$ cat src/rtl/cdb_arbiter.sv
// cdb_arbiter: producer end of the common data bus.
// Each functional unit owns one holding slot filled through a valid/ready
// handshake. One full slot per cycle is picked round-robin and broadcast as a
// registered {valid, tag, data} beat. flush drops every pending result.
// Optional build macro CDB_ARBITER_CONFLICT_CNT_EN adds the conflict_count
// output, which counts cycles with two or more full slots.
module cdb_arbiter #(
  parameter int N_SRC     = 4,
  parameter int ROB_WIDTH = 4
) (
  input  logic                         clk,
  input  logic                         reset,
  input  logic                         flush,
  input  logic [N_SRC-1:0]             req_valid,
  input  logic [N_SRC*ROB_WIDTH-1:0]   req_tag,
  input  logic [N_SRC*32-1:0]          req_data,
  output logic [N_SRC-1:0]             req_ready,
  output logic                         cdb_valid,
  output logic [ROB_WIDTH-1:0]         cdb_tag,
  output logic [31:0]                  cdb_data
`ifdef CDB_ARBITER_CONFLICT_CNT_EN
  ,
  output logic [31:0]                  conflict_count
`endif
);

  localparam int PW = (N_SRC > 1) ? $clog2(N_SRC) : 1;

  logic [N_SRC-1:0]     full_vec;
  logic [ROB_WIDTH-1:0] tag_arr  [N_SRC];
  logic [31:0]          data_arr [N_SRC];
  logic [N_SRC-1:0]     grant;
  logic [PW-1:0]        grant_idx;
  logic                 any_full;
  logic [PW:0]          arb_sum;

  logic [PW-1:0]        rr_ptr_q, rr_ptr_d;
  logic                 cdb_valid_q, cdb_valid_d;
  logic [ROB_WIDTH-1:0] cdb_tag_q, cdb_tag_d;
  logic [31:0]          cdb_data_q, cdb_data_d;

  // Round-robin search over full slots, starting at rr_ptr and wrapping.
  always_comb begin
    grant_idx = '0;
    any_full  = 1'b0;
    arb_sum   = '0;
    for (int k = 0; k < N_SRC; k++) begin
      arb_sum = {1'b0, rr_ptr_q} + (PW+1)'(k);
      if (arb_sum >= (PW+1)'(N_SRC)) begin
        arb_sum = arb_sum - (PW+1)'(N_SRC);
      end
      if (!any_full && full_vec[arb_sum[PW-1:0]]) begin
        any_full  = 1'b1;
        grant_idx = arb_sum[PW-1:0];
      end
    end
    grant = '0;
    if (any_full) begin
      grant[grant_idx] = 1'b1;
    end
  end

  genvar gi;
  generate
    for (gi = 0; gi < N_SRC; gi++) begin : g_slot
      logic                 full_q, full_d;
      logic [ROB_WIDTH-1:0] tag_q, tag_d;
      logic [31:0]          data_q, data_d;
      logic                 accept;

      // A slot being drained this cycle can take a new result at the same edge.
      assign req_ready[gi] = !full_q || grant[gi];
      assign accept        = req_valid[gi] && req_ready[gi] && !flush;
      assign full_vec[gi]  = full_q;
      assign tag_arr[gi]   = tag_q;
      assign data_arr[gi]  = data_q;

      // Slot next state: flush kills, refill beats the grant-clear.
      always_comb begin
        full_d = full_q;
        tag_d  = tag_q;
        data_d = data_q;
        if (flush) begin
          full_d = 1'b0;
        end else if (accept) begin
          full_d = 1'b1;
          tag_d  = req_tag[gi*ROB_WIDTH +: ROB_WIDTH];
          data_d = req_data[gi*32 +: 32];
        end else if (grant[gi]) begin
          full_d = 1'b0;
        end
      end

      // Slot registers.
      always_ff @(posedge clk or posedge reset) begin
        if (reset) begin
          full_q <= 1'b0;
          tag_q  <= '0;
          data_q <= '0;
        end else begin
          full_q <= full_d;
          tag_q  <= tag_d;
          data_q <= data_d;
        end
      end
    end
  endgenerate

  // CDB beat and pointer next state; tag/data hold when no beat goes out.
  always_comb begin
    rr_ptr_d    = rr_ptr_q;
    cdb_valid_d = 1'b0;
    cdb_tag_d   = cdb_tag_q;
    cdb_data_d  = cdb_data_q;
    if (!flush && any_full) begin
      cdb_valid_d = 1'b1;
      cdb_tag_d   = tag_arr[grant_idx];
      cdb_data_d  = data_arr[grant_idx];
      rr_ptr_d    = (grant_idx == PW'(N_SRC-1)) ? '0 : grant_idx + 1'b1;
    end
  end

  // CDB output and round-robin pointer registers.
  always_ff @(posedge clk or posedge reset) begin
    if (reset) begin
      rr_ptr_q    <= '0;
      cdb_valid_q <= 1'b0;
      cdb_tag_q   <= '0;
      cdb_data_q  <= '0;
    end else begin
      rr_ptr_q    <= rr_ptr_d;
      cdb_valid_q <= cdb_valid_d;
      cdb_tag_q   <= cdb_tag_d;
      cdb_data_q  <= cdb_data_d;
    end
  end

  assign cdb_valid = cdb_valid_q;
  assign cdb_tag   = cdb_tag_q;
  assign cdb_data  = cdb_data_q;

`ifdef CDB_ARBITER_CONFLICT_CNT_EN
  logic [31:0] conflict_count_q, conflict_count_d;

  // Saturating count of contended cycles; flush does not clear it.
  always_comb begin
    conflict_count_d = conflict_count_q;
    if (!flush && ($countones(full_vec) > 1) && (conflict_count_q != 32'hFFFF_FFFF)) begin
      conflict_count_d = conflict_count_q + 32'd1;
    end
  end

  // Conflict counter register.
  always_ff @(posedge clk or posedge reset) begin
    if (reset) begin
      conflict_count_q <= '0;
    end else begin
      conflict_count_q <= conflict_count_d;
    end
  end

  assign conflict_count = conflict_count_q;
`endif

endmodule

$ cat config.mk
export PLATFORM = asap7
export DESIGN_NAME = cdb_arbiter
export DESIGN_NICKNAME = d
export VERILOG_FILES = /design/src/rtl/cdb_arbiter.sv
export SDC_FILE = /design/constraint.sdc
export NUM_CORES = 1
export LEC_CHECK = 0
export ABC_AREA = 0
export BUFFER_PORTS_ARGS = -buffer_cell BUFx2_ASAP7_75t_R
export CAP_MARGIN = 10
export CORE_MARGIN = 2.5
export CORE_UTILIZATION = 40
export CORNER = BC
export DETAILED_ROUTE_END_ITERATION = 8
export HOLD_SLACK_MARGIN = 2.0
export PLACE_DENSITY_LB_ADDON = 0.12
export SETUP_SLACK_MARGIN = 2.0
export SLEW_MARGIN = 20
export SYNTH_ARGS = -nofsm -noshare
export SYNTH_HDL_FRONTEND = slang
export SYNTH_SLANG_ARGS = --single-unit
export TNS_END_PERCENT = 50
$ cat constraint.sdc
# times in ps, capacitances in fF
create_clock -name clk -period 770 [get_ports clk]
set_input_delay 0 -clock clk [delete_from_list [all_inputs] [get_ports clk]]
set_output_delay 0 -clock clk [all_outputs]
set_load 2 [all_outputs]
==> results.md, run 1 <==
* Vias at 11900
* Startpoint types: flop
* CTS Sinks at 187
* Main synth FF type: DFFASRHQNx1
* Worst Path Max Fanout at 39
* Async set-reset flop share out of synthesis at 100%
* Cell Int Power at 0.000889 W
* Min Clock Period, post-route at 375 ps
* Failing checks: negative hold slack
* Crit path buf inv count at 2
* Detail Route Antenna Nets at 0
* Final hold slack at -14.6 ps
* Post-Route Setup TNS at 0 ps
* RR Startpoint: rr_ptr_q[0]
* Commonest non-fill, non-tap cells in the layout: BUFx2, DFFASRHQNx1, TIEHIx1
* Clock group share of total power at 26.0%
* Gr usage total at 8.31%
* Count of final setup violators at 0
* Die X at 23.4 um
* # Max-Cap Violations at 0
* Num ports at 192
* Crit path DAT at 425 ps
* First-pass GRT wire length at 5.70 mm
* Clock skew at 5.04 ps
* Core area at 331 um^2
* Clock Tree Buf Depth at 2
* Non-Filler Instances at 1880
* Routed wire length at 4.19 mm
* Area leader, netlist: DFFASRHQNx1
* DR pass1 iterations at 4
* Layout cell share with drive strength beyond 1 at 62.0%
* HPWL after detailed placement at 2.52 mm
* Die area at 547 um^2
* Clock-pin transition on the worst setup and hold timing paths at 13 ps
* Dpl cell area at 157 um^2
* Setup Fix Bufs, Post-CTS at 0
* Routed WL per cell at 2.23 um
* LEAKAGE at 100 nW
* Top-area cell type share of the netlist area at 52.4%
* Slew Viols, Final at 0
* Outcome: finished, violations left
* Chip height at 23.4 um
* Fmax at 2.66 GHz
* Root Buffer: BUFx4
* H-tree depth at 4
* Total grt overflow at 0
* Psw at 0.000398 W
* Worst ir drop on vdd at 0.00209 V
* FF+latch count, synth at 187
* Switching Share at 30.9%
* Synth top area cells: DFFASRHQNx1, OA21x2, AO211x2
* Gate power share at 35.3%
* Seq/Total Area, Yosys at 52.4%
* Setup Crit Path Kind: flop to flop
* Layout Nets at 1884
* Crit path capture type: flop
* Reg power frac at 38.7%
* Fin area at 205 um^2
* Crit path max-delay family: simple AND/OR/NAND/NOR gates
* Post-Syn Area at 135 um^2
* Fin crit share at 48.8%
* DRT iter0 DRCs at 204
* P&R area growth vs syn at 51.6%
* Ys Warns at 1
* Number of global-route vias before repair at 9707
* Drt via density at 6.32
* Worst Path Required at 820 ps
* Slowest-stage cell, CP: NAND2x2
* TritonCTS Buffers at 17
* HP Start: req_data[33]
* Initial Utilization at 40.9%
* Clock Latency Late Sink at 66 ps
* Largest net degree at the start of global routing at 63
* CP cell instances: INVx1 -> OA211x2 -> OR4x2 -> NAND2x2 -> OA21x2 -> BUFx2
* Syn Inst Count at 818
* Placed insts at 1271
* # fillers at 1754
* Most common cell after layout, fill and taps aside: BUFx2
* Final total power at 0.00129 W
* Placer Congestion at 0.548
* N_diodes at 0
* Worst-Margin Slew at 235 ps
* DRC violations left at 0
* Yosys cell types at 29
* Worst hold path class: input pin to flop
* Relative slew slack at 26.5%
* Syn Area/Cell at 0.165 um^2
* CP peak stage delay at 90 ps
* CP startpoint: rr_ptr_q[0]
* TritonCTS clock tree: built
* Pwr dens at 6270 nW/um^2
* RSZ-0062 raised after global routing: false
* Row count at 67
* Final Hold Viols at 70
* PortBufs at 191
-- tightest hold or removal path, cell delays in order --
cell and delay, ps:
BUFx2 11, BUFx2 12, BUFx2 12, OA21x2 15, BUFx2 12
-- timing repair --
item / 4_1_cts / 5_1_grt
hold buffers: 261 / 314
resized for setup: 0 / 0
hold endpoints to repair: 230 / 195
-- cell families after synthesis --
family / after synthesis / share of synthesized area, %
other cells: 1 / 0.0323
compound gates: 351 / 33.1
buf+inv: 190 / 8.59
flops: 187 / 52.4
simple gates: 89 / 5.87
-- per-stage QoR --
stage          util [%]  worst slack [ps]
2_1_floorplan         -               417
3_3_place_gp       47.0               363
3_5_place_dp       47.5               357
4_1_cts            54.9               352
5_1_grt            62.0               384
6_report           62.0               395
-- synthesized netlist by cell type, types with 2 or more instances --
master,number
OA21x2,183
OA211x2,2
AOI21x1,5
INVx1,119
AO221x1,5
AOI22x1,37
BUFx3,18
BUFx6f,9
BUFx4f,3
OA222x2,36
DFFASRHQNx1,187
OR2x2,2
AO21x1,42
BUFx2,37
AO211x2,37
NAND2x2,2
AND2x2,2
NAND2x1,79
INVx3,3
-- state kept, by name, indices dropped and copies added, names as in the netlist --
name and cells:
rr_ptr_q 2, g_slot.full_q 4, cdb_data 32, cdb_tag 4
cdb_valid 1, g_slot.tag_q 16, g_slot.data_q 128
-- final cells by class --
cell class              count  area (um^2)  share of cell area (%)
clock buffers              26         5.23                    2.55
well taps                 134         3.91                    1.90
tie cells                 187         8.18                    3.99
repair buffers            778         58.3                    28.4
inverters                 122         5.45                    2.66
multi-input cells         440         52.8                    25.7
flip-flops and latches    187         70.9                    34.5
clock inverters             6        0.510                   0.249
-- per-layer routing --
layer	vias up	wire length, um	GRT usage, %	part of all wire (%)
M1	4473	-	-	-
M2	6477	1450	18.0	35
M3	799	2070	16.5	49
M4	141	482	3.40	12
M5	0	182	2.80	4.3
M6	0	0	0	0
M7	-	0	0	0
-- power by group through the flow --
| stage | clock network [W] | logic (W) | registers [W] |
|---|---|---|---|
| 2_1_floorplan | 0 | 0.000287 | 0.000499 |
| 3_5_place_dp | 0 | 0.000352 | 0.000504 |
| 3_3_place_gp | 0 | 0.000347 | 0.000505 |
| 6_report | 0.000334 | 0.000455 | 0.000497 |
| 5_1_grt | 0.000347 | 0.000476 | 0.000502 |
| 4_1_cts | 0.000337 | 0.000403 | 0.000497 |
-- final timing paths --
| kind | slack, ps | end | cells past startpoint |
|---|---|---|---|
| min reg2reg | 38 | cdb_data[17] | 1 |
| max reg2reg | 395 | g_slot[2].data_q[1] | 6 |
| max | 395 | g_slot[2].data_q[1] | 6 |
| min in group asynchronous | 6 | g_slot[0].data_q[13] | 7 |
| max in group asynchronous | 690 | cdb_valid | 7 |
| min | -15 | g_slot[1].data_q[1] | 5 |
Power figures use the tool's default switching activity.
==> run 2, diff against run 1 <==
==> constraint.sdc (replaced) <==
# times in ps, capacitances in fF
create_clock -name clk -period 395 [get_ports clk]
set_input_delay 0 -clock clk [delete_from_list [all_inputs] [get_ports clk]]
set_output_delay 0 -clock clk [all_outputs]
set_load 2 [all_outputs]
==> run 2 against run 1 <==
  * The flow still finishes with violations (negative hold slack)
  * Design area about the same
  * Critical path depth is 1 higher
  * Register-to-register slack got worse by 340 ps
  * Global-route usage rose by 0.15 points
  * Non-clock buffer count is 13 higher
  * Wire length rose by 0.79%
  * Via count rose by 2.5%
  * Clock-buffer cell count is the same
  * Worst hold slack got worse by 1.2 ps
==> results.md, run 2 (synthesis results as in run 1) <==
* Outcome: finished, violations left (unchanged)
* Failing checks: negative hold slack (unchanged)
* Dpl ws at 118 ps (was 357 ps)
* N_diodes at 0 (unchanged)
* LEAKAGE at 99.6 nW (was 100 nW)
* TritonCTS clock tree: built (unchanged)
* Clock Latency Late Sink at 64 ps (was 66 ps)
* Die area at 547 um^2 (unchanged)
* Setup Crit Path Kind: flop to flop (unchanged)
* Worst ir drop on vdd at 0.00435 V (was 0.00209 V)
* Slew Viols, Final at 0 (unchanged)
* Post-Route Setup TNS at 0 ps (unchanged)
* Final total power at 0.00249 W (was 0.00129 W)
* Stages on worst setup path at 7 (was 6)
* Fin crit share at 85.9% (was 48.8%)
* Worst Path Required at 446 ps (was 820 ps)
* Fin worst setup slack at 55.7 ps (was 395 ps)
* Number of global-route vias before repair at 9866 (was 9707)
* Worst Path Max Fanout at 50 (was 39)
* First-pass GRT wire length at 5.80 mm (was 5.70 mm)
* Total grt overflow at 0 (unchanged)
* R2R depth at 7 (was 6)
* Crit path buf inv count at 3 (was 2)
* Fin area at 205 um^2 (about the same)
* CP cell instances: INVx1 -> OA33x2 -> AO31x2 -> BUFx6f -> NAND2x1 -> OA21x2 -> BUFx2 (was INVx1 -> OA211x2 -> OR4x2 -> NAND2x2 -> OA21x2 -> BUFx2)
* Most common cell after layout, fill and taps aside: BUFx2 (unchanged)
* Commonest non-fill, non-tap cells in the layout: BUFx2, DFFASRHQNx1, TIEHIx1 (unchanged)
* CTS resizes at 0 (unchanged)
* Crit path capture type: flop (unchanged)
* Reg with most FFs: g_slot.data_q (unchanged)
* Chip height at 23.4 um (unchanged)
* PortBufs at 191 (unchanged)
* HPWL after detailed placement at 2.63 mm (was 2.52 mm)
* Final Hold Viols at 68 (was 70)
* Detail Route Antenna Nets at 0 (unchanged)
* Relative slew slack at 41.8% (was 26.5%)
* Largest net degree at the start of global routing at 51 (was 63)
* P&R area growth vs syn at 51.6% (about the same)
* Clock skew at 3.84 ps (was 5.04 ps)
* Placer Congestion at 0.544 (was 0.548)
* Fmax at 2.95 GHz (was 2.66 GHz)
* TritonCTS Buffers at 17 (unchanged)
* CTS Sinks at 187 (unchanged)
* Gr usage total at 8.47% (was 8.31%)
* Layout Nets at 1897 (was 1884)
* Root Buffer: BUFx4 (unchanged)
* Count of final setup violators at 0 (unchanged)
* Worst-Margin Slew at 186 ps (was 235 ps)
* Setup Fix Bufs, Post-CTS at 0 (unchanged)
* Startpoint types: flop (unchanged)
* Hold_buf cts at 264 (was 261)
* Min Clock Period, post-route at 339 ps (was 375 ps)
* Layout cell share with drive strength beyond 1 at 62.3% (was 62.0%)
* Clock-pin transition on the worst setup and hold timing paths at 14 ps (was 13 ps)
* Routed wire length at 4.22 mm (was 4.19 mm)
* Initial Utilization at 40.9% (unchanged)
* DRC violations left at 0 (unchanged)
* H-tree depth at 4 (unchanged)
* Vias at 12200 (was 11900)
* DR pass1 iterations at 4 (unchanged)
* RSZ-0062 raised after global routing: false (unchanged)
* Num ports at 192 (unchanged)
* CP peak stage delay at 67 ps (was 90 ps)
* Core area at 331 um^2 (unchanged)
* Crit path max-delay family: compound AO/OA/AOI/OAI gates (was simple AND/OR/NAND/NOR gates)
* DRT iter0 DRCs at 168 (was 204)
* Worst hold path class: input pin to flop (unchanged)
* Row count at 67 (unchanged)
* Drt via density at 6.44 (was 6.32)
* # Max-Cap Violations at 0 (unchanged)
* Final hold slack at -15.7 ps (was -14.6 ps)
* Max FFs per register at 128 (unchanged)
* Routed WL per cell at 2.23 um (about the same)
* Clock Tree Buf Depth at 2 (unchanged)
* Die X at 23.4 um (unchanged)
* Slowest-stage cell, CP: DFFASRHQNx1 (was NAND2x2)
* Worst Hold Depth at 5 (unchanged)
* Crit path DAT at 391 ps (was 425 ps)
* Dpl cell area at 157 um^2 (about the same)
* Pwr dens at 12100 nW/um^2 (was 6270 nW/um^2)
-- run 2: cell count changes in the layout (fill, tap and decap cells not counted), moves of 3 or more --
cell / delta
BUFx3: +9
BUFx10: -3
BUFx8: -4
BUFx6f: +5
BUFx2: +9
-- run 2: worst min-delay path, cell delays in order --
cell    delay (ps)
BUFx2           10
BUFx2           12
BUFx2           12
OA21x2          15
BUFx2           12
-- run 2: final cells by class --
| cell class | count | area (um^2) |
|---|---|---|
| fill | 1760 | 126 |
| timing repair buffer | 791 | 58.5 |
| tap | 134 | 3.91 |
| tie | 187 | 8.18 |
| multi-input combinational | 440 | 52.8 |
| inverter | 122 | 5.45 |
| sequential | 187 | 70.9 |
| clock buffer | 26 | 4.99 |
| clock inverter | 6 | 0.539 |
-- run 2: where the power goes --
part / internal, W / leakage (nW) / total, W / switching (W)
Sequential: 0.000854 / 22.9 / 0.000972 / 0.000119
Combinational: 0.000498 / 71.5 / 0.000883 / 0.000385
Clock: 0.000360 / 5.12 / 0.000634 / 0.000274
-- run 2: per-layer routing --
metal	share of wire [%]	GRT usage (%)	vias up	routed length, um
M7	0	0	-	0
M6	0	0	0	0
M5	4.7	3.20	2	200
M4	11	3.79	158	484
M3	48	16.4	788	2040
M2	35	18.2	6741	1490
M1	-	-	4499	-
-- run 2: path summary, 6_finish.rpt --
path | start | slack, ps | to
min in group asynchronous | reset | 5 | g_slot[1].data_q[16]
setup reg to reg | rr_ptr_q[0] | 56 | g_slot[0].data_q[13]
setup / recovery | rr_ptr_q[0] | 56 | g_slot[0].data_q[13]
hold reg to reg | cdb_tag[1] | 39 | cdb_tag[1]
hold / removal | req_data[33] | -16 | g_slot[1].data_q[1]
max in group asynchronous | reset | 310 | cdb_data[4]
-- run 2: stage by stage --
| step | hold slack [ps] | std cells | utilization, % |
|---|---|---|---|
| 2_1_floorplan | 1.06 | 1004 | - |
| 3_3_place_gp | 15.9 | 1279 | 47.4 |
| 3_5_place_dp | 16.3 | 1280 | 47.5 |
| 4_1_cts | -53.2 | 1576 | 55.0 |
| 5_1_grt | -19.5 | 1893 | 62.0 |
| 6_report | -15.7 | 1893 | 62.0 |
==> run 3, diff against run 2 <==
--- a/config.mk
+++ b/config.mk
@@ -5,7 +5,7 @@
 export SDC_FILE = /design/constraint.sdc
 export NUM_CORES = 1
 export LEC_CHECK = 0
-export ABC_AREA = 0
+export ABC_AREA = 1
 export BUFFER_PORTS_ARGS = -buffer_cell BUFx2_ASAP7_75t_R
 export CAP_MARGIN = 10
 export CORE_MARGIN = 2.5
==> run 3 against run 2 <==
  * The flow now finishes without violations
  * Worst hold slack gained 20 ps
  * First-iteration DRC count increased by 23%
  * Combinational power increased to 4.5 times the previous value
  * Core utilization shrank 2.9 points
  * Via count is 28% higher
  * Global-route usage fell by 0.13 points
==> results.md, run 3 <==
* Detail Route Antenna Nets at 0 (unchanged)
* Clock Tree Buf Depth at 2 (unchanged)
* Chip height at 26.7 um (was 23.4 um)
* LEAKAGE at 144 nW (was 99.6 nW)
* DRT iter0 DRCs at 206 (was 168)
* Layout Nets at 2547 (was 1897)
* Reg with most FFs: g_slot.data_q (unchanged)
* Routed WL per cell at 2.02 um (was 2.23 um)
* Count of final setup violators at 0 (unchanged)
* Post-Route Setup TNS at 0 ps (unchanged)
* Post-synthesis adder-cell area fraction at 0% (unchanged)
* Largest family of logic cells by synthesized area: simple AND/OR/NAND/NOR gates (was compound AO/OA/AOI/OAI gates)
* Pwr dens at 22300 nW/um^2 (was 12100 nW/um^2)
* Syn Area/Cell at 0.143 um^2 (was 0.165 um^2)
* Routed wire length at 5.19 mm (was 4.22 mm)
* Min Clock Period, post-route at 384 ps (was 339 ps)
* Worst hold path class: input pin to flop (unchanged)
* Number of global-route vias before repair at 13400 (was 9866)
* Die X at 26.7 um (was 23.4 um)
* Slew Viols, Final at 0 (unchanged)
* Post-layout util at 59.0% (was 62.0%)
* Startpoint types: flop (unchanged)
* Crit path DAT at 384 ps (was 391 ps)
* Drt via density at 6.09 (was 6.44)
* TritonCTS Buffers at 17 (unchanged)
* Fmax at 2.60 GHz (was 2.95 GHz)
* Max FFs per register at 128 (unchanged)
* Commonest cells in the netlist: OAI21x1, NAND2x1, NAND3x1 (was DFFASRHQNx1, OA21x2, INVx1)
* Placed insts at 1788 (was 1280)
* N_diodes at 0 (unchanged)
* # fillers at 2542 (was 1760)
* Row count at 79 (was 67)
* Simple-gate portion of the synthesized area at 30.5% (was 5.87%)
* DRC violations left at 0 (unchanged)
* Syn Inst Count at 1320 (was 818)
* Root Buffer: BUFx8 (was BUFx4)
* CTS Sinks at 187 (unchanged)
* Main synth FF type: DFFASRHQNx1 (unchanged)
* HPWL after detailed placement at 3.46 mm (was 2.63 mm)
* Xor-xnor portion of the synthesized cell area at 0.264% (was 0%)
* Placer Congestion at 0.542 (was 0.544)
* Gr usage total at 8.33% (was 8.47%)
* Worst ir drop on vdd at 0.0137 V (was 0.00435 V)
* Core area at 461 um^2 (was 331 um^2)
* Fin crit share at 97.2% (was 85.9%)
* P&R area growth vs syn at 44.6% (was 51.6%)
* Largest net degree at the start of global routing at 73 (was 51)
* Most common cell after layout, fill and taps aside: BUFx2 (unchanged)
* Seq/Total Area, Yosys at 37.7% (was 52.4%)
* DR pass1 iterations at 4 (unchanged)
* Relative slew slack at 39.4% (was 41.8%)
* Yosys cell types at 24 (was 29)
* # Max-Cap Violations at 0 (unchanged)
* Num ports at 192 (unchanged)
* Worst-Margin Slew at 194 ps (was 186 ps)
* Non-Filler Instances at 2566 (was 1893)
* Clock-pin transition on the worst setup and hold timing paths at 11 ps (was 14 ps)
* Synth top area cells: DFFASRHQNx1, NAND3x1, OAI21x1 (was DFFASRHQNx1, OA21x2, AO211x2)
* Initial Utilization at 40.8% (was 40.9%)
* Commonest non-fill, non-tap cells in the layout: BUFx2, OAI21x1, NAND2x1 (was BUFx2, DFFASRHQNx1, TIEHIx1)
* Worst Path Max Fanout at 37 (was 50)
* Vias at 15600 (was 12200)
* Worst Path Required at 395 ps (was 446 ps)
* Most numerous cell in the Yosys netlist: OAI21x1 (was DFFASRHQNx1)
* Ys Warns at 1 (unchanged)
* PortBufs at 191 (unchanged)
* Fin worst setup slack at 11.1 ps (was 55.7 ps)
* Post-synthesis compound-gate area fraction at 21.7% (was 33.1%)
* Top-area cell type share of the netlist area at 37.7% (was 52.4%)
* Layout cell share with drive strength beyond 1 at 42.9% (was 62.3%)
* FF+latch count, synth at 187 (unchanged)
* First-pass GRT wire length at 7.42 mm (was 5.80 mm)
* TritonCTS clock tree: built (unchanged)
* Post-Syn Area at 188 um^2 (was 135 um^2)
* Crit path capture type: output pin (was flop)
* Area leader, netlist: DFFASRHQNx1 (unchanged)
* Dpl ws at 24.2 ps (was 118 ps)
* H-tree depth at 4 (unchanged)
* Clock Latency Late Sink at 64 ps (about the same)
* Outcome: complete, no violations (was finished, violations left)
* Clock skew at 7.90 ps (was 3.84 ps)
* Setup Crit Path Kind: flop to output pin (was flop to flop)
* Async set-reset flop share out of synthesis at 100% (unchanged)
* Final Hold Viols at 0 (was 68)
* Total grt overflow at 0 (unchanged)
* Die area at 712 um^2 (was 547 um^2)
[run 3: path summary, 6_finish.rpt]
| path | from | depth (start not counted) | slack, ps | to |
|---|---|---|---|---|
| worst max-delay path | rr_ptr_q[0] | 13 | 11 | req_ready[3] |
| worst min-delay path | req_tag[12] | 7 | 4 | g_slot[3].tag_q[0] |
| worst max register to register | rr_ptr_q[0] | 15 | 32 | g_slot[2].data_q[1] |
| worst min register to register | cdb_data[8] | 3 | 50 | cdb_data[8] |
| max in group asynchronous | reset | 8 | 296 | g_slot[3].data_q[27] |
| min in group asynchronous | reset | 7 | 11 | g_slot[3].data_q[19] |
[run 3: final cells by class]
| type | count | area, um^2 | share of cell area, % |
|---|---|---|---|
| multi-input cells | 825 | 98.8 | 36.3 |
| repair buffers | 978 | 73.1 | 26.9 |
| flip-flops and latches | 187 | 70.9 | 26.1 |
| inverters | 200 | 8.94 | 3.29 |
| tie cells | 187 | 8.18 | 3.01 |
| clock buffers | 28 | 7.26 | 2.67 |
| well taps | 158 | 4.61 | 1.69 |
| clock inverters | 3 | 0.233 | 0.0858 |
[run 3: cells by family (layout without fill, tap and decap cells)]
group                     count (synthesis)  after routing
DFF                                     187            187
buffers and inverters                   307           1209
other                                     1            187
AOI/OAI and AO/OA                       351            351
and+or+nand+nor                         471            471
xor gates and xnor gates                  3              3
[run 3: per-layer routing]
metal  GRT usage, %  vias to the layer above  routed length (um)
M7                0                        -                   0
M6                0                        0                   0
M5             3.20                        0                 236
M4             3.10                      141                 442
M3             17.2                      652                2690
M2             17.1                     8640                1820
M1                -                     6197                   -
[run 3: timing repair]
item	in CTS	in global routing
setup buffers	2	9
endpoints found under the hold margin	211	210
pin swaps	0	1
setup endpoints to repair	4	2
gates resized for setup	0	1
hold buffers	368	368
[run 3: worst max-delay path, stage by stage (launching register included)]
cell	delay (ps)
DFFASRHQNx1	46
BUFx6f	20
INVx4	10
NOR2x2	9
OAI21x1	18
OAI21x1	23
NOR2x1	18
NAND2x2	13
INVx5	25
NOR2x2	25
INVx3	16
OAI21x1	9
BUFx6f	26
BUFx2	33
[run 3: where the power goes]
part	switching (W)	internal, W
combinational	0.00260	0.00138
sequential	0.000100	0.00114
clock	0.000304	0.000522
[run 3: metrics by stage]
| stage | cell area (um^2) | total power, W | hold WS (ps) |
|---|---|---|---|
| 6_report | 272 | 0.00605 | 3.77 |
| 5_1_grt | 272 | 0.00629 | 1.88 |
| 4_1_cts | 244 | 0.00582 | -50.1 |
| 3_5_place_dp | 210 | 0.00475 | 17.4 |
| 3_3_place_gp | 210 | 0.00473 | 17.2 |
| 2_1_floorplan | 196 | 0.00435 | 3.34 |
